### config.mk
export PLATFORM = asap7
export DESIGN_NAME = adc_frame_packer
export DESIGN_NICKNAME = d
export VERILOG_FILES = /design/src/rtl/adc_frame_packer.sv
export SDC_FILE = /design/constraint.sdc
export NUM_CORES = 1
export LEC_CHECK = 0
export ABC_AREA = 1
export BUFFER_PORTS_ARGS = -buffer_cell BUFx2_ASAP7_75t_R
export CORE_MARGIN = 1.5
export CORE_UTILIZATION = 45
export CORNER = TC
export DETAILED_ROUTE_END_ITERATION = 6
export PLACE_DENSITY_LB_ADDON = 0.3
export SKIP_LAST_GASP = 1
export SYNTH_ARGS = -nofsm -noshare
export SYNTH_HDL_FRONTEND = slang
export SYNTH_SLANG_ARGS = --single-unit
### constraint.sdc
# times in ps, capacitances in fF
create_clock -name InputClock -period 634 [get_ports InputClock]
set_input_delay 0 -clock InputClock [delete_from_list [all_inputs] [get_ports InputClock]]
set_output_delay 0 -clock InputClock [all_outputs]
set_load 0.5 [all_outputs]
### src/rtl/adc_frame_packer.sv
// rtl/adc_frame_packer.sv - multi-channel ADC sample packer with TLP grouping, drop accounting and start-pulse train
module adc_frame_packer #(
  parameter int NUM_CH      = 2,
  parameter int SAMPLE_W    = 12,
  parameter int DATA_W      = 64,
  parameter int TLP_BEATS   = 15,
  parameter int PULSE_SLOTS = 32
) (
  input  logic                       InputClock,
  input  logic                       rst,
  input  logic [NUM_CH*SAMPLE_W-1:0] ADC_in,
  input  logic [12:0]                FrameLength,
  input  logic [6:0]                 PulseWidth,
  input  logic [PULSE_SLOTS-1:0]     PulseMask,
  input  logic [2:0]                 ChannelSel,
  input  logic                       AutoChannel,
  input  logic                       Mode12,
  input  logic                       TestMode,
  input  logic [15:0]                BufferLengthTLPs,
  input  logic                       FifoAlmostFull,
  output logic [DATA_W-1:0]          TLPData,
  output logic [39:0]                TLPHeader,
  output logic                       DataWriteEnable,
  output logic                       HeaderWriteEnable,
  output logic                       StartPulse,
  output logic                       FrameSync,
  output logic                       Overflow,
  output logic [15:0]                DropCount
);

  logic                   running;
  logic [13:0]            wordIdx, nxtWordIdx;
  logic [3:0]             slotIdx, nxtSlotIdx, lastSlot;
  logic [6:0]             pulseCnt, nxtPulseCnt, slotWidth;
  logic [5:0]             pulseSlot, nxtPulseSlot;
  logic [2:0]             chanCnt, chan;
  logic [7:0]             testCnt;
  logic [55:0]            shiftBuf, nxtShiftBuf;
  logic [DATA_W-1:0]      packedWord;
  logic                   wordReady;
  logic [4:0]             beatCnt;
  logic [15:0]            tlpCnt, bufCnt;
  logic [12:0]            shFrameLength;
  logic [6:0]             shPulseWidth;
  logic [PULSE_SLOTS-1:0] shPulseMask;
  logic [2:0]             shChannelSel;
  logic                   shAutoChannel, shMode12;
  logic [15:0]            shBufferLength;
  logic [SAMPLE_W-1:0]    adcSample, sample;
  logic                   inFrame, frameStart, lastCapture, nxtInFrame, pulseLow;
  logic [31:0]            nxtMask;

  // Frame position, channel selection and word assembly for the current cycle.
  always_comb begin
    lastSlot    = shMode12 ? 4'd4 : 4'd7;
    inFrame     = running && (wordIdx <= {1'b0, shFrameLength});
    frameStart  = !running || (!inFrame && slotIdx == lastSlot);
    lastCapture = inFrame && (slotIdx == lastSlot);
    slotWidth   = (shPulseWidth == 7'd0) ? 7'd1 : shPulseWidth;
    if (shAutoChannel)
      chan = chanCnt;
    else if (int'(shChannelSel) >= NUM_CH)
      chan = 3'd0;
    else
      chan = shChannelSel;
    adcSample = '0;
    for (int c = 0; c < NUM_CH; c++)
      if (int'(chan) == c) adcSample = ADC_in[c*SAMPLE_W +: SAMPLE_W];
    sample = TestMode ? {{(SAMPLE_W-8){1'b0}}, testCnt} : adcSample;
    if (shMode12) begin
      nxtShiftBuf = {shiftBuf[43:0], sample[11:0]};
      packedWord  = {shiftBuf[47:0], sample[11:0], 4'b0000};
    end else begin
      nxtShiftBuf = {shiftBuf[47:0], sample[7:0]};
      packedWord  = {shiftBuf[55:0], sample[7:0]};
    end
  end

  // Next frame position; the start pulse is registered from the look-ahead position.
  always_comb begin
    nxtWordIdx   = wordIdx;
    nxtSlotIdx   = slotIdx;
    nxtPulseCnt  = pulseCnt;
    nxtPulseSlot = pulseSlot;
    if (frameStart) begin
      nxtWordIdx   = '0;
      nxtSlotIdx   = '0;
      nxtPulseCnt  = '0;
      nxtPulseSlot = '0;
    end else begin
      if (slotIdx == lastSlot) begin
        nxtSlotIdx = '0;
        nxtWordIdx = wordIdx + 14'd1;
      end else begin
        nxtSlotIdx = slotIdx + 4'd1;
      end
      if (pulseCnt >= slotWidth - 7'd1) begin
        nxtPulseCnt = '0;
        if (int'(pulseSlot) < PULSE_SLOTS) nxtPulseSlot = pulseSlot + 6'd1;
      end else begin
        nxtPulseCnt = pulseCnt + 7'd1;
      end
    end
    nxtMask    = 32'(frameStart ? PulseMask : shPulseMask);
    nxtInFrame = frameStart || (nxtWordIdx <= {1'b0, shFrameLength});
    pulseLow   = nxtInFrame && (int'(nxtPulseSlot) < PULSE_SLOTS) && nxtMask[nxtPulseSlot[4:0]];
  end

  always_ff @(posedge InputClock) begin
    if (rst) begin
      running        <= 1'b0;
      wordIdx        <= '0;
      slotIdx        <= '0;
      pulseCnt       <= '0;
      pulseSlot      <= '0;
      chanCnt        <= '0;
      testCnt        <= '0;
      shiftBuf       <= '0;
      wordReady      <= 1'b0;
      beatCnt        <= '0;
      tlpCnt         <= '0;
      bufCnt         <= '0;
      TLPData        <= '0;
      TLPHeader      <= '0;
      StartPulse     <= 1'b1;
      FrameSync      <= 1'b0;
      Overflow       <= 1'b0;
      DropCount      <= '0;
      shFrameLength  <= FrameLength;
      shPulseWidth   <= PulseWidth;
      shPulseMask    <= PulseMask;
      shChannelSel   <= ChannelSel;
      shAutoChannel  <= AutoChannel;
      shMode12       <= Mode12;
      shBufferLength <= BufferLengthTLPs;
    end else begin
      running    <= 1'b1;
      wordIdx    <= nxtWordIdx;
      slotIdx    <= nxtSlotIdx;
      pulseCnt   <= nxtPulseCnt;
      pulseSlot  <= nxtPulseSlot;
      testCnt    <= testCnt + 8'd1;
      StartPulse <= !pulseLow;
      FrameSync  <= (nxtWordIdx == 14'd0);
      if (frameStart) begin
        chanCnt        <= '0;
        shFrameLength  <= FrameLength;
        shPulseWidth   <= PulseWidth;
        shPulseMask    <= PulseMask;
        shChannelSel   <= ChannelSel;
        shAutoChannel  <= AutoChannel;
        shMode12       <= Mode12;
        shBufferLength <= BufferLengthTLPs;
      end else if (inFrame) begin
        shiftBuf <= nxtShiftBuf;
        chanCnt  <= (int'(chanCnt) >= NUM_CH-1) ? 3'd0 : chanCnt + 3'd1;
      end
      // Header is staged with the word; counters only move in emission cycles, so these are pre-increment values.
      wordReady <= lastCapture;
      if (lastCapture) begin
        TLPData   <= packedWord;
        TLPHeader <= {bufCnt, tlpCnt, shChannelSel[0], shMode12, Overflow, 5'b11111};
      end
      if (wordReady) begin
        if (FifoAlmostFull) begin
          Overflow <= 1'b1;
          if (DropCount != 16'hFFFF) DropCount <= DropCount + 16'd1;
        end else if (int'(beatCnt) >= TLP_BEATS-1) begin
          beatCnt <= '0;
          if (tlpCnt >= shBufferLength) begin
            tlpCnt <= '0;
            bufCnt <= bufCnt + 16'd1;
          end else begin
            tlpCnt <= tlpCnt + 16'd1;
          end
        end else begin
          beatCnt <= beatCnt + 5'd1;
        end
      end
    end
  end

  assign DataWriteEnable   = wordReady && !FifoAlmostFull;
  assign HeaderWriteEnable = DataWriteEnable && (int'(beatCnt) == TLP_BEATS-1);

endmodule

==> results of run 1 <==
per-layer routing:
layer / vias up / GRT usage / wire, um / share of wire
M1: 7903 / - / - / -
M2: 10683 / 0.223 / 2260 / 0.38
M3: 968 / 0.213 / 2980 / 0.51
M4: 159 / 0.0184 / 481 / 0.082
M5: 0 / 0.0173 / 159 / 0.027
M6: 0 / 0 / 0 / 0
M7: - / 0 / 0 / 0
cells by family (layout without fill, tap and decap cells):
family,after synthesis,after routing,share of synthesized area
AO/OA/AOI/OAI,700,700,0.285
AND/OR/NAND/NOR,590,590,0.215
buffers and inverters,434,991,0.0913
flip-flops,326,326,0.378
XOR/XNOR,41,41,0.0262
adder cells (fa/ha/maj),9,9,0.00469
sequential cells by signal, summed over array words and instances, names as in the netlist, 16 cells and up:
name            flops
DropCount          16
TLPData            64
TLPHeader          36
bufCnt             16
shBufferLength     16
shPulseMask        32
shiftBuf           56
tlpCnt             16
report_power, final:
part           leakage (nW)  internal, W  total [W]  switching (W)
clock                  11.7     0.000235   0.000465       0.000230
combinational           203     0.000113   0.000218       0.000105
sequential             72.7     0.000630   0.000650      0.0000195
per-stage QoR:
step            util  total power (W)  std cells
2_1_floorplan      -         0.000813       2100
3_3_place_gp   0.481         0.000837       2399
3_5_place_dp   0.481         0.000838       2399
4_1_cts        0.548          0.00133       2831
5_1_grt        0.548          0.00136       2831
6_report       0.548          0.00133       2831
layout make-up:
| type | instances | area [um^2] |
|---|---|---|
| clock buffer | 27 | 6.93 |
| clock inverter | 9 | 1.50 |
| fill | 2785 | 251 |
| inverter | 314 | 13.9 |
| multi-input combinational | 1340 | 134 |
| sequential | 326 | 95.1 |
| tap | 174 | 5.07 |
| timing repair buffer | 641 | 47.5 |
how the worst max path moves through the flow:
stage,endpoint,slack (ps),cells after the start,startpoint
2_1_floorplan,StartPulse,161,18,shPulseWidth[2]
3_3_place_gp,shPulseMask[4],111,14,wordIdx[8]
3_5_place_dp,shPulseMask[30],99,15,wordIdx[8]
4_1_cts,shPulseMask[30],74,16,wordIdx[8]
5_1_grt,shPulseMask[4],40,16,wordIdx[8]
6_report,shPulseMask[4],58,16,wordIdx[8]
worst reg2reg max path, delay by kind of cell (launching register included):
| family | cells | stage delay (ps) |
|---|---|---|
| compound gates | 3 | 122 |
| buf+inv | 6 | 161 |
| flops | 1 | 67 |
| simple gates | 7 | 216 |
cell usage in the layout, fill, tap and decap left out, types with 86 or more instances in the layout:
cell                    n
AND3x1_ASAP7_75t_R     99
NOR2x1_ASAP7_75t_R    181
INVx1_ASAP7_75t_R     307
OA21x2_ASAP7_75t_R    224
DFFHQNx1_ASAP7_75t_R  325
AND2x2_ASAP7_75t_R     86
AO21x1_ASAP7_75t_R    250
AOI21x1_ASAP7_75t_R   129
NAND2x1_ASAP7_75t_R   107
BUFx2_ASAP7_75t_R     621
timing repair:
| item | CTS | global route |
|---|---|---|
| hold buffers | 396 | 0 |
| setup buffers | 0 | 0 |
| gates resized for setup | 0 | 0 |
| hold endpoints to repair | 127 | 0 |
==> impl_table.tex, run 1 <==
\begin{tabular}{lr}
\hline
Metric & Value \\
\hline
\multicolumn{2}{l}{\textbf{Outcome}} \\
\quad Result of the run & complete, no violations \\
\multicolumn{2}{l}{\textbf{STA}} \\
\quad Min Clock Period, post-route & 576 ps \\
\quad Post-Route Hold Slack & a little under 7 ps \\
\quad Fin worst setup slack & 58.4 ps \\
\quad FMAX & approximately 1.7 GHz \\
\quad Finish-stage setup viols & 0 \\
\quad Sum Neg Setup Slack & 0 ps \\
\quad Setup Skew & approximately 13 ps \\
\quad Number of slew-limit violations in the final report & 0 \\
\quad Number of hold violations in the final report & 0 \\
\quad Remaining max-slew budget at the tightest pin & 0.136 \\
\quad Fin crit share & 0.908 \\
\quad Slew at the pin with the worst max-slew slack & roughly 280 ps \\
\quad Setup repair after global routing missed its margin & no \\
\multicolumn{2}{l}{\textbf{Logic synthesis}} \\
\quad Most common library cells after synthesis & DFFHQNx1\_ASAP7\_75t\_R (326), INVx1\_ASAP7\_75t\_R (311), AO21x1\_ASAP7\_75t\_R (250) \\
\quad Share of async-settable or async-resettable flops after synthesis & 0 \\
\quad Mapped Nets & 2201 \\
\quad Post-synthesis sequential area ratio & 0.378 \\
\quad Fraction of post-synthesis cell area in the top cell type by area & 0.378 \\
\quad Number of distinct library cell variants in the gate-level netlist after synthesis & 38 \\
\quad Total standard cell area after synthesis & between 200 and 300 um\^{}2 \\
\quad Largest cells by area after synthesis & DFFHQNx1\_ASAP7\_75t\_R (38\%), OA21x2\_ASAP7\_75t\_R (9.1\%), AO21x1\_ASAP7\_75t\_R (8.7\%) \\
\quad Number of register bits inferred by synthesis & roughly 330 \\
\quad Count of warnings emitted by yosys & 1 \\
\quad Cell type with the largest total area after synthesis & DFFHQNx1\_ASAP7\_75t\_R \\
\quad Mean cell area of the mapped netlist & around 0.12 um\^{}2 \\
\quad Library cell with the highest instance count after synthesis & DFFHQNx1\_ASAP7\_75t\_R \\
\quad Top\_reg\_cell synth & DFFHQNx1\_ASAP7\_75t\_R \\
\quad Number of instances in the synthesized netlist & 2100 \\
\multicolumn{2}{l}{\textbf{Drt}} \\
\quad Total Wirelength & between 5000 and 6000 um \\
\quad Remaining antenna violation count after routing & 0 \\
\quad Starting DRT DRC Count & roughly 330 \\
\quad Routed WL per cell & about 2.1 um \\
\quad Total via count after detailed routing & between 15000 and 20000 \\
\quad Via density per instance & slightly below 7 \\
\quad Drt pass-1 iters & 4 \\
\quad Number of remaining DRC errors & 0 \\
\multicolumn{2}{l}{\textbf{Die}} \\
\quad Total number of placement rows & 87 \\
\quad Effective utilization at floorplan & 0.454 \\
\quad Die span in x & between 20 and 30 um \\
\quad Die area & 710 um\^{}2 \\
\quad Core ar. & $\sim$550 um\^{}2 \\
\quad IO Pins & about 230 \\
\quad Chip height & 26.7 um \\
\multicolumn{2}{l}{\textbf{Clocking}} \\
\quad Clock insertion delay at the later pin of the skew report & 96 ps \\
\quad Inserted Clock Buffers & 20 \\
\quad Number of sinks driven by the clock tree & between 300 and 400 \\
\quad Clock Tree Buf Depth & 3 \\
\quad CTS tree & built \\
\quad Clock-pin slew reported for the worst setup and hold paths after clock tree synthesis & 18 ps \\
\quad Clock root buffer & BUFx8\_ASAP7\_75t\_R \\
\quad Maximum level of the CTS H-tree & 1 \\
\multicolumn{2}{l}{\textbf{Critical path}} \\
\quad Most prevalent standard cell on the critical path & NOR2x1\_ASAP7\_75t\_R \\
\quad Arrival @ worst endpoint & between 600 and 700 ps \\
\quad Maximum cell stage delay along the critical path & roughly 79 ps \\
\quad Startpoint-to-endpoint class of the critical path & flop to flop \\
\quad Worst-case register-to-register setup slack & a little under 60 ps \\
\quad Buf+Inv Stages, Crit Path & 6 \\
\quad Top fanout value on the critical path & 36 \\
\quad Slowest cell on the critical path & OAI21x1\_ASAP7\_75t\_R \\
\quad Element type at the critical path start & flop \\
\quad CP cell instances & INVx1 -> NAND2x1 -> NAND3x1 -> NOR2x1 -> NAND2x1 -> INVx2 -> AND2x2 -> INVx1 -> OAI21x1 -> OAI21x1 -> NOR2x1 -> INVx3 -> BUFx3 -> NOR2x1 -> AO21x1 -> BUFx2 \\
\quad Reg2Reg Depth & 16 \\
\quad Launching point of the worst reg2reg path & wordIdx[8] \\
\quad FF-to-FF End & shPulseMask[4] \\
\quad Crit. End Element & flop \\
\quad Critical Path RT & a little over 700 ps \\
\quad Top cell family by delay on the critical path & simple AND/OR/NAND/NOR gates \\
\multicolumn{2}{l}{\textbf{Cells and area}} \\
\quad Final standard cell area without fillers & around 300 um\^{}2 \\
\quad \# diodes & 0 \\
\quad Area added between synthesis and finish & 20.6\% \\
\quad Net count, final & 2744 \\
\quad Share of cells above drive strength 1 & 0.414 \\
\multicolumn{2}{l}{\textbf{Global routing}} \\
\quad Combined global-route utilization of all metal layers & 0.0979 \\
\quad Via count of the first global-routing pass & between 15000 and 20000 \\
\quad Global-route wire length before repair & 9330 um \\
\quad Maximum number of pins on one net before global-route repair & 119 \\
\quad Final global-route overflow total & 0 \\
\multicolumn{2}{l}{\textbf{Place}} \\
\quad Standard cell area after detailed placement & around 270 um\^{}2 \\
\quad Number of input and output port buffers inserted & 225 \\
\quad Post-place setup slack & slightly below 100 ps \\
\quad HPWL Detailed & 3800 um \\
\quad Final weighted congestion in routability-driven placement & 0.566 \\
\multicolumn{2}{l}{\textbf{Power and ir drop}} \\
\quad Peak ir drop on the vdd network & 0.00231 V \\
\quad Leakage power & $\sim$290 nW \\
\quad Total power density per cell area & approximately 4400 mW/mm\^{}2 \\
\multicolumn{2}{l}{\textbf{Worst hold path}} \\
\quad Worst Hold End & TLPData[6] \\
\quad Start point of the worst min-delay path & ADC\_in[2] \\
\quad Number of cells on the worst hold path & 6 \\
\quad Class of the worst hold path & primary input to flop \\
\multicolumn{2}{l}{\textbf{Flow run}} \\
\quad Number of max-capacitance violations reported & 0 \\
\hline
\end{tabular}
No activity file was read; power rests on OpenSTA's default activity.
==> run 2, diff against run 1 <==
==> constraint.sdc (replaced) <==
# times in ps, capacitances in fF
create_clock -name InputClock -period 634 [get_ports InputClock]
set_input_delay 95.1 -clock InputClock [delete_from_list [all_inputs] [get_ports InputClock]]
set_output_delay 95.1 -clock InputClock [all_outputs]
set_load 0.5 [all_outputs]
==> run 2 against run 1 <==
Net effect: utilization decreased by 5.1 points; largest power group unchanged; total power is 0.12% lower; critical path depth decreased by 1; clock-buffer cell count up 6; register-to-register slack improved by 34 ps; combinational power fell by 23%; cell area fell by 9.3%; non-clock buffer count is 397 lower; die area stayed put; clock skew is 2.7 ps lower; largest cell class unchanged; setup slack gained 34 ps; critical endpoint is now shPulseMask[10]; flip-flop and latch count did not move.
==> impl_table.tex, run 2 (synthesized netlist as in run 1, its figures left out) <==
\begin{tabular}{lr}
\hline
Metric & Value \\
\hline
\multicolumn{2}{l}{\textbf{Critical path}} \\
\quad Most prevalent standard cell on the critical path & NOR2x1\_ASAP7\_75t\_R (unchanged) \\
\quad Arrival @ worst endpoint & 624 ps (was 658 ps) \\
\quad Maximum cell stage delay along the critical path & 78 ps (was 79 ps) \\
\quad FF-to-FF End & shPulseMask[10] (was shPulseMask[4]) \\
\quad CP cell instances & INVx1 -> NAND2x1 -> NAND3x1 -> NOR2x1 -> NAND2x1 -> INVx2 -> AND2x2 -> INVx1 -> OAI21x1 -> OAI21x1 -> NOR2x1 -> INVx3 -> BUFx6f -> NOR2x1 -> AO21x1 (was INVx1 -> NAND2x1 -> NAND3x1 -> NOR2x1 -> NAND2x1 -> INVx2 -> AND2x2 -> INVx1 -> OAI21x1 -> OAI21x1 -> NOR2x1 -> INVx3 -> BUFx3 -> NOR2x1 -> AO21x1 -> BUFx2) \\
\quad Top fanout value on the critical path & 59 (was 36) \\
\quad Element type at the critical path start & flop (unchanged) \\
\quad Crit. End Element & flop (unchanged) \\
\quad Slowest cell on the critical path & OAI21x1\_ASAP7\_75t\_R (unchanged) \\
\quad Launching point of the worst reg2reg path & wordIdx[8] (unchanged) \\
\quad Critical Path RT & 716 ps (was 717 ps) \\
\quad Reg2Reg Depth & 15 (was 16) \\
\quad Startpoint-to-endpoint class of the critical path & flop to flop (unchanged) \\
\quad Worst-case register-to-register setup slack & 92 ps (was 58 ps) \\
\multicolumn{2}{l}{\textbf{STA}} \\
\quad Remaining max-slew budget at the tightest pin & 0.0784 (was 0.136) \\
\quad Setup repair after global routing missed its margin & no (unchanged) \\
\quad Min Clock Period, post-route & 542 ps (was 576 ps) \\
\quad Fin crit share & 0.855 (was 0.908) \\
\quad Slew at the pin with the worst max-slew slack & 295 ps (was 277 ps) \\
\quad Finish-stage setup viols & 0 (unchanged) \\
\quad Number of slew-limit violations in the final report & 0 (unchanged) \\
\quad Setup Skew & 10.0 ps (was 12.7 ps) \\
\quad Sum Neg Setup Slack & 0 ps (unchanged) \\
\quad Number of hold violations in the final report & 0 (unchanged) \\
\quad FMAX & 1.85 GHz (was 1.74 GHz) \\
\multicolumn{2}{l}{\textbf{Drt}} \\
\quad Drt pass-1 iters & 4 (unchanged) \\
\quad Wire length on M4 & 379 um (was 481 um) \\
\quad Routed WL per cell & 2.16 um (was 2.08 um) \\
\quad Number of remaining DRC errors & 0 (unchanged) \\
\quad Total Wirelength & 5260 um (was 5880 um) \\
\quad Remaining antenna violation count after routing & 0 (unchanged) \\
\quad Wire length on M2 & 2190 um (was 2260 um) \\
\quad Via density per instance & 7.12 (was 6.96) \\
\quad Total via count after detailed routing & 17328 (was 19713) \\
\quad Wire length on M3 & 2550 um (was 2980 um) \\
\quad Starting DRT DRC Count & 318 (was 331) \\
\multicolumn{2}{l}{\textbf{Cells and area}} \\
\quad Leading registers by flop count & TLPData: 64 flops, shiftBuf: 56 flops, TLPHeader: 36 flops (unchanged) \\
\quad Most flop-heavy register & TLPData (unchanged) \\
\quad Net count, final & 2347 (was 2744) \\
\quad Number of flip-flops in the largest register & 64 (unchanged) \\
\quad \# diodes & 0 (unchanged) \\
\quad Share of cells above drive strength 1 & 0.311 (was 0.414) \\
\quad Area added between synthesis and finish & 9.41\% (was 20.6\%) \\
\quad Number of fillers in the final layout & 2862 (was 2785) \\
\quad Area taken by multi-input logic gates & 134 um\^{}2 (unchanged) \\
\quad Register Area & 95.1 um\^{}2 (unchanged) \\
\quad Most common cell after layout, fill and taps aside & DFFHQNx1\_ASAP7\_75t\_R (was BUFx2\_ASAP7\_75t\_R) \\
\quad Most frequent cells in the layout & DFFHQNx1\_ASAP7\_75t\_R (325), INVx1\_ASAP7\_75t\_R (307), AO21x1\_ASAP7\_75t\_R (250) (was BUFx2\_ASAP7\_75t\_R (621), DFFHQNx1\_ASAP7\_75t\_R (325), INVx1\_ASAP7\_75t\_R (307)) \\
\quad Number of standard cells in the final layout excluding fillers & 2434 (was 2831) \\
\multicolumn{2}{l}{\textbf{Place}} \\
\quad HPWL Detailed & 3810 um (was 3800 um) \\
\quad Number of input and output port buffers inserted & 225 (unchanged) \\
\quad Final weighted congestion in routability-driven placement & 0.568 (was 0.566) \\
\quad Placed Cells & 2398 (was 2399) \\
\multicolumn{2}{l}{\textbf{Die}} \\
\quad Total number of placement rows & 87 (unchanged) \\
\quad Die span in x & 26.7 um (unchanged) \\
\quad Die area & 710 um\^{}2 (unchanged) \\
\quad IO Pins & 226 (unchanged) \\
\quad Core ar. & 554 um\^{}2 (unchanged) \\
\quad Effective utilization at floorplan & 0.454 (unchanged) \\
\quad Chip height & 26.7 um (unchanged) \\
\multicolumn{2}{l}{\textbf{Power and ir drop}} \\
\quad Total power density per cell area & 4830 mW/mm\^{}2 (was 4390 mW/mm\^{}2) \\
\quad Peak ir drop on the vdd network & 0.00224 V (was 0.00231 V) \\
\quad Leakage power & 262 nW (was 287 nW) \\
\multicolumn{2}{l}{\textbf{Clocking}} \\
\quad Number of buffers inserted to repair setup after CTS & 0 (unchanged) \\
\quad Clock root buffer & BUFx8\_ASAP7\_75t\_R (unchanged) \\
\quad Inserted Clock Buffers & 20 (unchanged) \\
\quad Clock insertion delay at the later pin of the skew report & 96 ps (about the same) \\
\quad CTS tree & built (unchanged) \\
\quad Clock Tree Buf Depth & 3 (unchanged) \\
\quad CTS hold repair buffers & 0 (was 396) \\
\quad Resized cells post-CTS & 0 (unchanged) \\
\quad Number of sinks driven by the clock tree & 326 (unchanged) \\
\quad Clock-pin slew reported for the worst setup and hold paths after clock tree synthesis & 19 ps (was 18 ps) \\
\quad Maximum level of the CTS H-tree & 1 (unchanged) \\
\multicolumn{2}{l}{\textbf{Global routing}} \\
\quad Combined global-route utilization of all metal layers & 0.0869 (was 0.0979) \\
\quad Global-route wire length before repair & 8220 um (was 9330 um) \\
\quad Final global-route overflow total & 0 (unchanged) \\
\quad Maximum number of pins on one net before global-route repair & 119 (unchanged) \\
\quad Via count of the first global-routing pass & 16122 (was 18618) \\
\multicolumn{2}{l}{\textbf{Worst hold path}} \\
\quad Number of cells on the worst hold path & 2 (was 6) \\
\quad Worst Hold End & shPulseWidth[0] (was TLPData[6]) \\
\quad Start point of the worst min-delay path & PulseWidth[0] (was ADC\_in[2]) \\
\quad Class of the worst hold path & primary input to flop (unchanged) \\
\multicolumn{2}{l}{\textbf{Flow run}} \\
\quad Number of max-capacitance violations reported & 0 (unchanged) \\
\multicolumn{2}{l}{\textbf{Outcome}} \\
\quad Result of the run & complete, no violations (unchanged) \\
\hline
\end{tabular}
[run 2: changes by cell type in the layout (fill, tap and decap cells not counted)]
| cell | before | now |
|---|---|---|
| BUFx24_ASAP7_75t_R | 0 | 3 |
| BUFx4f_ASAP7_75t_R | 4 | 3 |
| INVx3_ASAP7_75t_R | 7 | 3 |
| INVx6_ASAP7_75t_R | 1 | 0 |
| CKINVDCx5p33_ASAP7_75t_R | 2 | 0 |
| INVx8_ASAP7_75t_R | 0 | 1 |
| BUFx3_ASAP7_75t_R | 13 | 12 |
| BUFx2_ASAP7_75t_R | 621 | 228 |
| BUFx10_ASAP7_75t_R | 2 | 3 |
[run 2: per-stage QoR]
stage / hold WS, ps / area (um^2) / setup slack, ps / utilization / total power, W
after floorplan: 51.4 / 252 / 161 / - / 0.000813
final: 20.5 / 276 / 92.2 / 0.497 / 0.00133
after global routing: 13.6 / 276 / 61.2 / 0.497 / 0.00136
after detailed placement: 53.1 / 266 / 103 / 0.481 / 0.000837
after global placement: 52.7 / 266 / 113 / 0.481 / 0.000836
after CTS: 15.9 / 276 / 95.5 / 0.497 / 0.00134
[run 2: critical path: cells and delay by family (launching register included)]
kind                   cells  cell delay (ps)
AOI/OAI and AO/OA          3              119
buffers and inverters      5              131
DFF                        1               67
and+or+nand+nor            7              184
[run 2: layout make-up]
type / count / area share
Timing Repair Buffer: 244 / 0.0673
Multi-Input combinational cell: 1340 / 0.485
Sequential cell: 326 / 0.345
Clock buffer: 33 / 0.0310
Inverter: 314 / 0.0504
Clock inverter: 3 / 0.00217
Tap cell: 174 / 0.0184
[run 2: layer usage]
layer  share of wire  GRT usage  up-vias
M1                 -          -     7109
M2              0.42      0.207     9351
M3              0.48      0.178      706
M4             0.072     0.0216      162
M5             0.027     0.0153        0
M6                 0          0        0
M7                 0          0        -
[run 2: worst max path at each step]
stage / slack [ps] / start / cells after the start / to
2_1_floorplan: 161 / shPulseWidth[2] / 18 / StartPulse
3_3_place_gp: 113 / FifoAlmostFull / 13 / tlpCnt[15]
3_5_place_dp: 103 / wordIdx[8] / 18 / StartPulse
4_1_cts: 96 / wordIdx[8] / 15 / shPulseMask[8]
5_1_grt: 61 / wordIdx[8] / 15 / shPulseMask[10]
6_report: 92 / wordIdx[8] / 15 / shPulseMask[10]
[run 2: where the power goes]
group	switching [W]	leakage [nW]	internal (W)	total, W
Clock	0.000228	13.7	0.000286	0.000514
Sequential	0.0000191	72.7	0.000630	0.000649
Combinational	0.0000900	175	0.0000774	0.000168
==> run 3, diff against run 2 <==
--- a/config.mk
+++ b/config.mk
@@ -8,10 +8,11 @@
 export ABC_AREA = 1
 export BUFFER_PORTS_ARGS = -buffer_cell BUFx2_ASAP7_75t_R
 export CORE_MARGIN = 1.5
-export CORE_UTILIZATION = 45
+export CORE_UTILIZATION = 35
 export CORNER = TC
 export DETAILED_ROUTE_END_ITERATION = 6
 export PLACE_DENSITY_LB_ADDON = 0.3
+export SETUP_SLACK_MARGIN = 50.0
 export SKIP_LAST_GASP = 1
 export SYNTH_ARGS = -nofsm -noshare
 export SYNTH_HDL_FRONTEND = slang
==> run 3 against run 2 <==
Net effect: the run now ends with max-slew violations unresolved; sequential share of layout area down 0.30 points; sequential power about the same; critical path type unchanged; clock skew up 1.2 ps; utilization down 10 points; flip-flop and latch count unchanged; global-route usage down 1.2 points; total power down 0.43%.
==> impl_table.tex, run 3 (synthesized netlist as in run 1, its figures left out) <==
\begin{tabular}{lr}
\hline
Metric & Value \\
\hline
\multicolumn{2}{l}{\textbf{STA}} \\
\quad Sum Neg Setup Slack & 0 ps (unchanged) \\
\quad Slew at the pin with the worst max-slew slack & 334 ps (was 295 ps) \\
\quad Fin worst setup slack & 75.8 ps (was 92.2 ps) \\
\quad Finish-stage setup viols & 0 (unchanged) \\
\quad Remaining max-slew budget at the tightest pin & -0.0431 (was 0.0784) \\
\quad Min Clock Period, post-route & 558 ps (was 542 ps) \\
\quad Number of hold violations in the final report & 0 (unchanged) \\
\quad Number of slew-limit violations in the final report & 26 (was 0) \\
\quad Setup Skew & 11.1 ps (was 10.0 ps) \\
\quad FMAX & 1.79 GHz (was 1.85 GHz) \\
\quad Setup repair after global routing missed its margin & no (unchanged) \\
\quad Fin crit share & 0.880 (was 0.855) \\
\multicolumn{2}{l}{\textbf{Die}} \\
\quad Core ar. & 709 um\^{}2 (was 554 um\^{}2) \\
\quad Die area & 889 um\^{}2 (was 710 um\^{}2) \\
\quad Total number of placement rows & 98 (was 87) \\
\quad Chip height & 29.8 um (was 26.7 um) \\
\quad IO Pins & 226 (unchanged) \\
\quad Effective utilization at floorplan & 0.355 (was 0.454) \\
\quad Die span in x & 29.8 um (was 26.7 um) \\
\multicolumn{2}{l}{\textbf{Global routing}} \\
\quad Final global-route overflow total & 0 (unchanged) \\
\quad Maximum number of pins on one net before global-route repair & 119 (unchanged) \\
\quad Via count of the first global-routing pass & 16315 (was 16122) \\
\quad Global-route wire length before repair & 8840 um (was 8220 um) \\
\quad Combined global-route utilization of all metal layers & 0.0749 (was 0.0869) \\
\multicolumn{2}{l}{\textbf{Clocking}} \\
\quad Clock Tree Buf Depth & 3 (unchanged) \\
\quad Clock root buffer & BUFx8\_ASAP7\_75t\_R (unchanged) \\
\quad Number of sinks driven by the clock tree & 326 (unchanged) \\
\quad Clock-pin slew reported for the worst setup and hold paths after clock tree synthesis & 17 ps (was 19 ps) \\
\quad Resized cells post-CTS & 0 (unchanged) \\
\quad Maximum level of the CTS H-tree & 1 (unchanged) \\
\quad Inserted Clock Buffers & 20 (unchanged) \\
\quad CTS tree & built (unchanged) \\
\quad CTS hold repair buffers & 0 (unchanged) \\
\quad Number of buffers inserted to repair setup after CTS & 0 (unchanged) \\
\quad Clock insertion delay at the later pin of the skew report & 94 ps (was 96 ps) \\
\multicolumn{2}{l}{\textbf{Outcome}} \\
\quad Result of the run & finished with violations (was complete, no violations) \\
\quad Violations in the final reports & max-slew violations \\
\multicolumn{2}{l}{\textbf{Power and ir drop}} \\
\quad Peak ir drop on the vdd network & 0.00262 V (was 0.00224 V) \\
\quad Total power density per cell area & 4770 mW/mm\^{}2 (was 4830 mW/mm\^{}2) \\
\quad Power consumption & 0.00132 W (was 0.00133 W) \\
\quad Leakage power & 263 nW (was 262 nW) \\
\multicolumn{2}{l}{\textbf{Place}} \\
\quad HPWL Detailed & 4250 um (was 3810 um) \\
\quad Post-place setup slack & 75.5 ps (was 103 ps) \\
\quad Number of input and output port buffers inserted & 225 (unchanged) \\
\quad Final weighted congestion in routability-driven placement & 0.557 (was 0.568) \\
\multicolumn{2}{l}{\textbf{Drt}} \\
\quad Starting DRT DRC Count & 316 (was 318) \\
\quad Routed WL per cell & 2.29 um (was 2.16 um) \\
\quad Remaining antenna violation count after routing & 0 (unchanged) \\
\quad Total via count after detailed routing & 17628 (was 17328) \\
\quad Via density per instance & 7.02 (was 7.12) \\
\quad Wire length on M3 & 2770 um (was 2550 um) \\
\quad Wire length on M2 & 2380 um (was 2190 um) \\
\quad Drt pass-1 iters & 4 (unchanged) \\
\quad Total Wirelength & 5740 um (was 5260 um) \\
\quad Number of remaining DRC errors & 0 (unchanged) \\
\quad Wire length on M4 & 441 um (was 379 um) \\
\multicolumn{2}{l}{\textbf{Critical path}} \\
\quad Crit. End Element & flop (unchanged) \\
\quad Top fanout value on the critical path & 17 (was 59) \\
\quad Element type at the critical path start & flop (unchanged) \\
\quad Critical Path RT & 711 ps (was 716 ps) \\
\quad Arrival @ worst endpoint & 636 ps (was 624 ps) \\
\quad Startpoint-to-endpoint class of the critical path & flop to flop (unchanged) \\
\multicolumn{2}{l}{\textbf{Cells and area}} \\
\quad Number of fillers in the final layout & 3481 (was 2862) \\
\quad Share of cells above drive strength 1 & 0.313 (was 0.311) \\
\quad Most flop-heavy register & TLPData (unchanged) \\
\quad Register Area & 95.1 um\^{}2 (unchanged) \\
\quad \# diodes & 0 (unchanged) \\
\quad Net count, final & 2353 (was 2347) \\
\quad Leading registers by flop count & TLPData: 64 flops, shiftBuf: 56 flops, TLPHeader: 36 flops (unchanged) \\
\quad Area added between synthesis and finish & 10.4\% (was 9.41\%) \\
\quad Most common cell after layout, fill and taps aside & DFFHQNx1\_ASAP7\_75t\_R (unchanged) \\
\quad Area taken by multi-input logic gates & 134 um\^{}2 (unchanged) \\
\quad Number of flip-flops in the largest register & 64 (unchanged) \\
\quad Most frequent cells in the layout & DFFHQNx1\_ASAP7\_75t\_R (325), INVx1\_ASAP7\_75t\_R (307), AO21x1\_ASAP7\_75t\_R (250) (unchanged) \\
\multicolumn{2}{l}{\textbf{Flow run}} \\
\quad Number of max-capacitance violations reported & 0 (unchanged) \\
\multicolumn{2}{l}{\textbf{Worst hold path}} \\
\quad Class of the worst hold path & primary input to flop (unchanged) \\
\hline
\end{tabular}
-- run 3: final cells by class --
type | count | share of cell area
multi-input combinational | 1340 | 0.481
clock buffer | 29 | 0.0293
inverter | 314 | 0.0500
timing repair buffer | 250 | 0.0695
clock inverter | 7 | 0.00210
sequential | 326 | 0.342
tap | 246 | 0.0258
-- run 3: worst paths after layout --
check             startpoint          end  slack [ps]  depth (start not counted)
max          shPulseWidth[2]   StartPulse          76                         18
min                   Mode12     shMode12          21                          2
max reg2reg  shPulseWidth[2]   StartPulse          76                         18
min reg2reg      TLPData[48]  TLPData[48]          53                          1
-- run 3: metal layers --
layer | share of wire | track usage
M5 | 0.026 | 0.0127
M6 | 0 | 0
M3 | 0.48 | 0.153
M2 | 0.42 | 0.178
M4 | 0.077 | 0.0209
M7 | 0 | 0
-- run 3: critical path: stages, from the launching register on --
cell,delay [ps]
DFFHQNx1_ASAP7_75t_R,74
NAND2x2_ASAP7_75t_R,26
NOR2x2_ASAP7_75t_R,18
AOI21x1_ASAP7_75t_R,40
NAND3x2_ASAP7_75t_R,27
OAI21x1_ASAP7_75t_R,35
AOI21x1_ASAP7_75t_R,23
INVx2_ASAP7_75t_R,12
AOI21x1_ASAP7_75t_R,14
NAND2x1_ASAP7_75t_R,29
NAND3x1_ASAP7_75t_R,15
AOI21x1_ASAP7_75t_R,72
BUFx3_ASAP7_75t_R,54
NOR2x1_ASAP7_75t_R,17
OAI21x1_ASAP7_75t_R,17
AOI21x1_ASAP7_75t_R,15
OAI21x1_ASAP7_75t_R,18
AOI21x1_ASAP7_75t_R,15
OAI21x1_ASAP7_75t_R,14
-- run 3: power by group --
group	switching (W)	total, W	internal (W)	leakage (nW)
Clock	0.000227	0.000503	0.000276	13.4
Combinational	0.0000925	0.000172	0.0000794	176
Sequential	0.0000192	0.000650	0.000631	72.7
-- run 3: stage by stage --
step,area [um^2],util,hold slack (ps),instances
finish,278,0.392,21.3,2512
global route,278,0.392,14.6,2512
global placement,269,0.380,52.7,2476
detailed placement,269,0.380,53.5,2476
CTS,278,0.392,15.3,2512
floorplan,252,-,51.4,2100
